--- src/rtl/imem_dmem_arbiter_pkg.sv ---
// Shared definitions for the instruction/data memory arbiter:
// default widths and the outstanding-read owner encodings.
package imem_dmem_arbiter_pkg;

    // Machine-wide instruction and data widths.
    localparam int ISIZE = 16;
    localparam int DSIZE = 16;

    // Default arbiter widths follow the machine widths.
    localparam int ARB_ADDR_W = ISIZE;
    localparam int ARB_DATA_W = DSIZE;

    // Which requester owns the read whose data returns next cycle.
    typedef enum logic [1:0] {
        OWN_NONE = 2'd0,
        OWN_IF   = 2'd1,
        OWN_DM   = 2'd2
    } owner_e;

    // Counter width able to hold 0..max inclusive (at least 1 bit).
    function automatic int streak_width(input int max_val);
        return (max_val < 1) ? 1 : $clog2(max_val + 1);
    endfunction

endpackage

--- src/rtl/imem_dmem_arbiter_arb_streak_counter.sv ---
// Saturating counter of consecutive data grants taken while fetch waits.
// Clear has priority over increment; the count sticks at MAX.
module arb_streak_counter
    import imem_dmem_arbiter_pkg::*;
#(
    parameter int MAX = 3
) (
    input  logic clk,
    input  logic rst,
    input  logic inc,
    input  logic clr,
    output logic saturated
);

    localparam int CW = streak_width(MAX);

    logic [CW-1:0] count_reg;
    logic [CW-1:0] count_next;
    logic          at_max;

    assign at_max    = (count_reg == CW'(MAX));
    assign saturated = at_max;

    // Next count: clear wins, otherwise count up until the ceiling.
    always_comb begin
        count_next = count_reg;
        if (clr) begin
            count_next = '0;
        end else if (inc && !at_max) begin
            count_next = count_reg + CW'(1);
        end
    end

    // Register the count; synchronous reset to zero.
    always_ff @(posedge clk) begin
        if (rst) begin
            count_reg <= '0;
        end else begin
            count_reg <= count_next;
        end
    end

endmodule

--- src/rtl/imem_dmem_arbiter.sv ---
// Arbitrates the single shared memory between instruction fetch and the
// data port. Data wins contention (it is the older instruction) until it
// has taken MAX_DM_STREAK grants in a row while fetch waited, then fetch
// is forced through. Read data is steered back to the owner one cycle
// after its grant.
module imem_dmem_arbiter
    import imem_dmem_arbiter_pkg::*;
#(
    parameter int ADDR_W        = ARB_ADDR_W,
    parameter int DATA_W        = ARB_DATA_W,
    parameter int MAX_DM_STREAK = 3
) (
    input  logic              clk,
    input  logic              rst,
    input  logic              if_req,
    input  logic [ADDR_W-1:0] if_addr,
    output logic              if_gnt,
    output logic              if_rvalid,
    output logic [DATA_W-1:0] if_rdata,
    input  logic              dm_req,
    input  logic              dm_we,
    input  logic [ADDR_W-1:0] dm_addr,
    input  logic [DATA_W-1:0] dm_wdata,
    output logic              dm_gnt,
    output logic              dm_rvalid,
    output logic [DATA_W-1:0] dm_rdata,
    output logic              mem_wen,
    output logic [ADDR_W-1:0] mem_addr,
    output logic [DATA_W-1:0] mem_wdata,
    input  logic [DATA_W-1:0] mem_rdata,
    output logic              stall_fetch
);

    // Requests are ignored for the whole cycle that reset is asserted.
    logic if_live;
    logic dm_live;
    logic streak_sat;
    owner_e owner_reg;

    assign if_live = if_req & ~rst;
    assign dm_live = dm_req & ~rst;

    // Grant selection: data first unless its streak has saturated.
    always_comb begin
        if_gnt = 1'b0;
        dm_gnt = 1'b0;
        if (if_live && dm_live) begin
            if (streak_sat) begin
                if_gnt = 1'b1;
            end else begin
                dm_gnt = 1'b1;
            end
        end else if (if_live) begin
            if_gnt = 1'b1;
        end else if (dm_live) begin
            dm_gnt = 1'b1;
        end
    end

    assign stall_fetch = if_live & ~if_gnt;

    // Memory pin drive follows the winner; idle pins are held at zero.
    always_comb begin
        mem_wen   = 1'b0;
        mem_addr  = '0;
        mem_wdata = '0;
        if (dm_gnt) begin
            mem_wen   = dm_we;
            mem_addr  = dm_addr;
            mem_wdata = dm_wdata;
        end else if (if_gnt) begin
            mem_addr  = if_addr;
        end
    end

    // Streak counts data wins only while fetch is actually waiting.
    arb_streak_counter #(
        .MAX (MAX_DM_STREAK)
    ) u_streak (
        .clk       (clk),
        .rst       (rst),
        .inc       (dm_gnt & if_live),
        .clr       (if_gnt | ~if_live),
        .saturated (streak_sat)
    );

    // Owner of the read returning next cycle; stores own nothing.
    always_ff @(posedge clk) begin
        if (rst) begin
            owner_reg <= OWN_NONE;
        end else if (if_gnt) begin
            owner_reg <= OWN_IF;
        end else if (dm_gnt && !dm_we) begin
            owner_reg <= OWN_DM;
        end else begin
            owner_reg <= OWN_NONE;
        end
    end

    // A read cut off by reset is dropped, so rvalid is masked by rst.
    assign if_rvalid = (owner_reg == OWN_IF) & ~rst;
    assign dm_rvalid = (owner_reg == OWN_DM) & ~rst;

    // Per-bit return steering; the non-owner sees zeros.
    genvar gi;
    generate
        for (gi = 0; gi < DATA_W; gi++) begin : g_ret
            assign if_rdata[gi] = mem_rdata[gi] & if_rvalid;
            assign dm_rdata[gi] = mem_rdata[gi] & dm_rvalid;
        end
    endgenerate

endmodule
--- config.mk ---
export PLATFORM = asap7
export DESIGN_NAME = imem_dmem_arbiter
export DESIGN_NICKNAME = d
export VERILOG_FILES = /design/src/rtl/imem_dmem_arbiter_pkg.sv /design/src/rtl/imem_dmem_arbiter_arb_streak_counter.sv /design/src/rtl/imem_dmem_arbiter.sv
export SDC_FILE = /design/constraint.sdc
export NUM_CORES = 1
export LEC_CHECK = 0
export BUFFER_PORTS_ARGS = -buffer_cell BUFx2_ASAP7_75t_R
export CORE_UTILIZATION = 31
export CORNER = BC
export CTS_CLUSTER_DIAMETER = 25
export CTS_CLUSTER_SIZE = 16
export DETAILED_ROUTE_END_ITERATION = 10
export PLACE_DENSITY_LB_ADDON = 0.25
export SLEW_MARGIN = 20
export SYNTH_ARGS = -nofsm -noshare
export SYNTH_HDL_FRONTEND = slang
export SYNTH_SLANG_ARGS = --single-unit
--- constraint.sdc ---
# times in ps, capacitances in fF
create_clock -name clk -period 330 [get_ports clk]
set_input_delay 82.5 -clock clk [delete_from_list [all_inputs] [get_ports clk]]
set_output_delay 82.5 -clock clk [all_outputs]
set_load 0.5 [all_outputs]
==> results of run 1 <==
## power groups by stage
stage          clock network [mW]  registers [mW]  logic [mW]
2_1_floorplan                   0          0.0199      0.0193
3_3_place_gp                    0          0.0199      0.0480
3_5_place_dp                    0          0.0199      0.0482
4_1_cts                    0.0191          0.0196      0.0483
5_1_grt                    0.0201          0.0196      0.0502
6_report                   0.0189          0.0196      0.0479
## per-layer routing
layer / global-route usage [%] / part of all wire [%] / up-vias
M1: - / - / 594
M2: 13.0 / 25 / 614
M3: 14.0 / 38 / 155
M4: 8.70 / 21 / 82
M5: 7.06 / 15 / 0
M6: 0 / 0 / 0
M7: 0 / 0 / -
## final cells by class
cell class | count | area (sq um) | area share, %
timing repair buffer | 138 | 10.1 | 49.7
multi-input combinational | 78 | 7.42 | 36.6
sequential | 4 | 1.17 | 5.76
tap | 40 | 1.17 | 5.76
clock buffer | 3 | 0.219 | 1.08
inverter | 5 | 0.219 | 1.08
## cells by family (layout without fill, tap and decap cells)
logic type	after synthesis	count (layout)
compound gates	17	17
simple gates	61	61
flops	4	4
buf+inv	14	146
## Yosys cell counts
cell / n
AO32x1: 16
BUFx6f: 3
OR2x6: 1
AND3x1: 4
BUFx3: 1
NAND2x1: 2
AND2x2: 53
INVx1: 5
DFFHQNx1: 4
BUFx2: 5
OA211x2: 1
AND4x1: 1
## cell usage in the layout, fill, tap and decap left out, drive strengths merged
master | synthesis | routed
AO32 | 16 | 16
NAND2 | 2 | 2
DFFHQN | 4 | 4
OA211 | 1 | 1
AND4 | 1 | 1
INV | 5 | 5
BUF | 9 | 141
AND2 | 53 | 53
OR2 | 1 | 1
AND3 | 4 | 4
## worst max-delay path by stage
stage                     depth (start not counted)  start  slack [ps]            to
after global placement                            5    rst          38   mem_addr[4]
after floorplan                                   5    rst          79  mem_addr[14]
final                                             5    rst          35  mem_addr[14]
after CTS                                         5    rst          37  mem_addr[13]
after global routing                              5    rst          29   mem_addr[0]
after detailed placement                          5    rst          37   mem_addr[0]
## critical path, cell delays in order
cell	delay, ps
BUFx2	10
INVx1	9
OA211x2	56
AO32x1	36
BUFx2	14
==> results.cfg, run 1 <==
[cts]
cts_hold_buf = 0
path_clk_slew_ps = 7
cts_tree = built
insertion_delay_ps = 25
clock_path_buffers = 2
ctsResizeCount = 0
cts_setup_buffers = 0
htree_levels = 1
clkSinkCount = 4
cts_buffers = 3
cts_root_buf = BUFx2

[synthesis]
synth_simple_gate_area_share_pct = 56.1
synth_comb_area_leader = simple AND/OR/NAND/NOR gates
synth_adder_area_share_pct = 0
ys_seq_area_share_pct = 12.0
ys.warnings.count = 1
synth_area_sq_um = 9.70
ys_top_cells_by_area = AND2x2 48%, AO32x1 19%, DFFHQNx1 12%
ys_ff_latch = 4
synth_top_area_cell = AND2x2
synth_compound_area_share_pct = 20.5
synthXorXnorAreaFrac_pct = 0
synth_cells = 96
synth_cell_type_count = 12
synth_nets = 165
avgSynthCellArea_sq_um = 0.101
synth_top_area_share_pct = 47.8

[route]
drtIter0Drc = 28
first_pass_iters = 3
wire_per_inst_um = 1.55
vias_per_cell = 5.39
ant_nets = 0
route.m4.wl_um = 87
drt-total-wl_um = 416
drc = 0
wl_m3_um = 159
vias = 1445
drt-m2-wl_um = 106

[timing]
max_slew_margin_pct = 75.8
min_period_ps = 295
setup_slack_ps = 35.0
fmax_mhz = 3390
timing.hold.ws_ps = 42.5
grt_setup_unrepaired = no
finalMaxSlewViolations = 0
finalSetupViolCount = 0
post-route-period-util_pct = 89.4
fin_skew_ps = 0.724
worstMarginPinSlew_ps = 77.4
hold_viol = 0
setup_tns_ps = 0

[place]
pre_cts_slack_ps = 37.4
dp_cells = 265
gp_congestion = 0.554
hpwl_um = 373
post_dp_cell_area_sq_um = 20.0
io_buffer_count = 138

[power]
power_switching_uw = 23.9
p_leak_nw = 14.1
peakVddDrop_mv = 2.08
seqPwrFrac_pct = 22.6
swShare_pct = 27.6
p_comb_share_pct = 55.5
internal-power_uw = 62.5
totalPowerFinal_uw = 86.4
p_per_area_nw_per_um2 = 4270
clkPwrFrac_pct = 21.9

[min_path]
hold_start = u_streak.count_reg[0]
hold_class = flip-flop to flip-flop
min_to = u_streak.count_reg[0]
hold_depth = 1

[floorplanning]
ios = 139
die_w_um = 7.59
rows = 20
dieHeight_um = 7.59
die-area_sq_um = 57.6
design.core.area_sq_um = 30.0
start_util_pct = 32.3

[final_layout]
antenna_cells = 0
nNetsFinal = 299
final_core_utilization_pct = 67.4
drive_gt1_share_pct = 86.0
fin_cells = 268
n_fill_cell = 194
stdcell_area_sq_um = 20.3
syn2layout_area_growth_pct = 109

[setup_path]
cp.required_ps = 248
r2r-end = owner_reg[1]
endpoint_kind = output port
reg2reg_from = u_streak.count_reg[0]
crit_fanout = 35
critPathKind = input port to output port
arrival_ps = 212
reg2reg_slack_ps = 177
start_kind = input port
reg2reg_depth = 3

[status]
status = finished, final reports clean

[run]
drv_cap = 0

[grt]
grt_max_degree = 36
grt_pass1_vias = 1518
grt_overflow_total = 0
grt_pass1_wl_um = 635
grt_usage_pct = 8.41
Note: power is estimated with default switching activity, not from simulation.
==> inputs of run 2 (changes only) <==
PLACE_DENSITY = 0.88   (was default)
PLACE_DENSITY_LB_ADDON = default   (was 0.25)
==> run 2 against run 1 <==
Count of clock-buffer cells in the layout is the same. Non-clock buffer count stayed put. Final area stayed put. Largest power group unchanged. Wire length rose by 5.8%.
==> results.cfg, run 2 (same netlist as run 1, synthesis figures left out) <==
[status]
status = finished, final reports clean

[cts]
clock_path_buffers = 2
cts_buffers = 3
ctsResizeCount = 0
cts_root_buf = BUFx2
htree_levels = 1
cts_hold_buf = 0
cts_setup_buffers = 0
path_clk_slew_ps = 7
insertion_delay_ps = 25
cts_tree = built
clkSinkCount = 4

[final_layout]
drive_gt1_share_pct = 86.0
final_common_cell = BUFx2
stdcell_area_sq_um = 20.3
syn2layout_area_growth_pct = 109
final_core_utilization_pct = 67.4
fin_cells = 268
nNetsFinal = 299
mostFrequentLayoutCells = 141 x BUFx2, 53 x AND2x2, 16 x AO32x1
antenna_cells = 0
n_fill_cell = 193

[route]
vias_per_cell = 5.54
first_pass_iters = 2
vias = 1484
drc = 0
wire_per_inst_um = 1.64
drt-total-wl_um = 440
ant_nets = 0
drtIter0Drc = 42

[setup_path]
reg2reg_slack_ps = 177
cp.required_ps = 248
crit_fanout = 35
reg2reg_depth = 3
reg2reg_from = u_streak.count_reg[0]
endpoint_kind = output port
start_kind = input port
r2r-end = owner_reg[1]
critPathKind = input port to output port
arrival_ps = 212

[timing]
setup_tns_ps = 0
setup_slack_ps = 35.5
worstMarginPinSlew_ps = 81.2
fin_skew_ps = 0.621
hold_viol = 0
finalSetupViolCount = 0
finalMaxSlewViolations = 0
grt_setup_unrepaired = no
post-route-period-util_pct = 89.2
max_slew_margin_pct = 74.6
timing.hold.ws_ps = 42.5
min_period_ps = 295
fmax_mhz = 3400

[floorplanning]
rows = 20
die_w_um = 7.59
ios = 139
start_util_pct = 32.3
design.core.area_sq_um = 30.0
die-area_sq_um = 57.6
dieHeight_um = 7.59

[grt]
grt_max_degree = 36
grt_busiest_layer = M2
grt.m4_usage_pct = 6.84
grt_pass1_vias = 1484
globalRoutem3Util_pct = 13.9
grt_pass1_wl_um = 660
m2_usage_pct = 17.5
grt_usage_pct = 8.79
grt_overflow_total = 0

[power]
swShare_pct = 27.9
p_leak_nw = 14.1
p_comb_share_pct = 55.6
seqPwrFrac_pct = 22.6
clkPwrFrac_pct = 21.8
power_switching_uw = 24.2
peakVddDrop_mv = 2.15
p_per_area_nw_per_um2 = 4280
totalPowerFinal_uw = 86.8
internal-power_uw = 62.6

[place]
dp_cells = 265
pre_cts_slack_ps = 36.4
hpwl_um = 378
gp_congestion = 0.535
post_dp_cell_area_sq_um = 20.0
io_buffer_count = 138

[min_path]
hold_class = flip-flop to flip-flop
min_to = u_streak.count_reg[0]
hold_start = u_streak.count_reg[0]
hold_depth = 1

[run]
drv_cap = 0
[run 2: cell counts in the layout (fill, tap and decap cells not counted)]
Identical to the previous run, type by type.
[run 2: routing by layer]
layer  share of wire (%)  wire length [um]
M6                     0                 0
M5                    11                49
M7                     0                 0
M4                    21                93
M3                    35               153
M2                    33               143
[run 2: worst max-delay path by stage]
stage / start / to / slack, ps
after floorplan: rst / mem_addr[14] / 79
after global placement: rst / mem_addr[7] / 37
after detailed placement: rst / mem_addr[3] / 36
after CTS: rst / mem_addr[3] / 36
after global routing: rst / mem_addr[10] / 30
final: rst / mem_addr[10] / 35
[run 2: power by group through the flow]
stage	Combinational (mW)	Sequential, mW	Clock [mW]
floorplan	0.0193	0.0199	0
global placement	0.0479	0.0199	0
detailed placement	0.0484	0.0199	0
CTS	0.0485	0.0196	0.0194
global route	0.0504	0.0196	0.0202
finish	0.0482	0.0196	0.0189
[run 2: cell type report]
cell class	count	area [sq um]	area share, %
inverter	5	0.219	1.08
tap	40	1.17	5.76
clock buffer	3	0.219	1.08
multi-input combinational	78	7.42	36.6
timing repair buffer	138	10.1	49.7
sequential	4	1.17	5.76
[run 2: critical path, cell delays in order]
cell     delay, ps
BUFx2           10
INVx1            9
OA211x2         56
AO32x1          36
BUFx2           14
==> inputs of run 3 (changes only) <==
PLACE_DENSITY = default   (was 0.88)
PLACE_DENSITY_LB_ADDON = 0.2   (was default)
==> run 3 against run 2 <==
Maximum frequency down 0.46%. Via count decreased by 3.3%. Sequential power is essentially flat.
==> results.cfg, run 3 (same netlist as run 1, synthesis figures left out) <==
[status]
status = finished, final reports clean

[setup_path]
cp.required_ps = 248
cp_slowest_cell = OA211x2
r2r-end = owner_reg[1]
reg2reg_from = u_streak.count_reg[0]
reg2reg_depth = 3
critPathKind = input port to output port
startpoint = rst
start_kind = input port
path_common_cell = BUFx2
reg2reg_slack_ps = 179
endpoint_kind = output port
arrival_ps = 213
endpoint = mem_addr[15]
crit_path_max_incr_delay_ps = 55
path_cells = BUFx2 > INVx1 > OA211x2 > AO32x1 > BUFx2
crit_fanout = 35

[timing]
fin_skew_ps = 0.556
timing.hold.ws_ps = 42.2
worstMarginPinSlew_ps = 79.7
finalMaxSlewViolations = 0
max_slew_margin_pct = 75.1
min_period_ps = 296
setup_tns_ps = 0
grt_setup_unrepaired = no
hold_viol = 0
post-route-period-util_pct = 89.7
finalSetupViolCount = 0
fmax_mhz = 3380

[route]
route.m4.wl_um = 91
drt-m2-wl_um = 94
wire_per_inst_um = 1.49
vias = 1435
drt-total-wl_um = 398
drtIter0Drc = 31
vias_per_cell = 5.35
ant_nets = 0
wl_m3_um = 147
drc = 0
first_pass_iters = 4

[cts]
cts_tree = built
cts_setup_buffers = 0
insertion_delay_ps = 25
htree_levels = 1
cts_hold_buf = 0
clkSinkCount = 4
cts_root_buf = BUFx2
clock_path_buffers = 2
path_clk_slew_ps = 7
cts_buffers = 3
ctsResizeCount = 0

[power]
p_per_area_nw_per_um2 = 4250
seqPwrFrac_pct = 22.8
swShare_pct = 27.3
p_leak_nw = 14.1
p_comb_share_pct = 55.6
clkPwrFrac_pct = 21.6
power_switching_uw = 23.4
internal-power_uw = 62.5
peakVddDrop_mv = 1.88

[floorplanning]
rows = 20
start_util_pct = 32.3
die-area_sq_um = 57.6
dieHeight_um = 7.59
design.core.area_sq_um = 30.0
ios = 139
die_w_um = 7.59

[place]
io_buffer_count = 138
hpwl_um = 359
gp_congestion = 0.557

[grt]
grt_pass1_vias = 1476
grt_usage_pct = 7.93
grt_pass1_wl_um = 597
grt_max_degree = 36
grt_overflow_total = 0

[final_layout]
nNetsFinal = 299
mostFrequentLayoutCells = 141 x BUFx2, 53 x AND2x2, 16 x AO32x1
final_common_cell = BUFx2
antenna_cells = 0
syn2layout_area_growth_pct = 109
drive_gt1_share_pct = 86.0
final_core_utilization_pct = 67.4

[min_path]
hold_start = u_streak.count_reg[0]
hold_class = flip-flop to flip-flop

[run]
drv_cap = 0
==> run 3: routing by layer <==
| layer | share of wire, % | vias to the layer above | global-route usage (%) |
|---|---|---|---|
| M7 | 0 | - | 0 |
| M6 | 0 | 0 | 0 |
| M5 | 16 | 0 | 7.86 |
| M4 | 23 | 81 | 8.84 |
| M3 | 37 | 180 | 12.6 |
| M2 | 24 | 580 | 11.2 |
| M1 | - | 594 | - |
==> run 3: worst min-delay path by stage <==
stage / end / slack, ps / cells past startpoint
global route: u_streak.count_reg[0] / 43 / 1
CTS: u_streak.count_reg[0] / 42 / 1
floorplan: u_streak.count_reg[0] / 40 / 1
finish: u_streak.count_reg[0] / 42 / 1
global placement: u_streak.count_reg[0] / 42 / 1
detailed placement: u_streak.count_reg[0] / 42 / 1
==> run 3: cell type report <==
type	instances	area [sq um]
Clock buffer	3	0.219
Fill cell	194	9.78
Inverter	5	0.219
Multi-Input combinational cell	78	7.42
Sequential cell	4	1.17
Tap cell	40	1.17
Timing Repair Buffer	138	10.1
==> run 3: metrics by stage <==
step           worst slack (ps)  area, sq um  instances  power, mW
6_report                   34.1         20.3        268     0.0860
2_1_floorplan              79.3         9.70         96     0.0392
4_1_cts                    36.5         20.3        268     0.0868
3_5_place_dp               36.7         20.0        265     0.0680
3_3_place_gp               36.9         20.0        265     0.0678
5_1_grt                    29.2         20.3        268     0.0902
==> run 3: critical path: cells and delay by family <==
| kind | cells | cell delay [ps] |
|---|---|---|
| AO/OA/AOI/OAI | 2 | 91 |
| buffers and inverters | 3 | 33 |
==> run 3: power groups by stage <==
stage / sequential, mW / combinational (mW) / clock (mW)
detailed placement: 0.0199 / 0.0481 / 0
CTS: 0.0196 / 0.0482 / 0.0190
global route: 0.0196 / 0.0500 / 0.0206
finish: 0.0196 / 0.0478 / 0.0186
global placement: 0.0199 / 0.0479 / 0
floorplan: 0.0199 / 0.0193 / 0
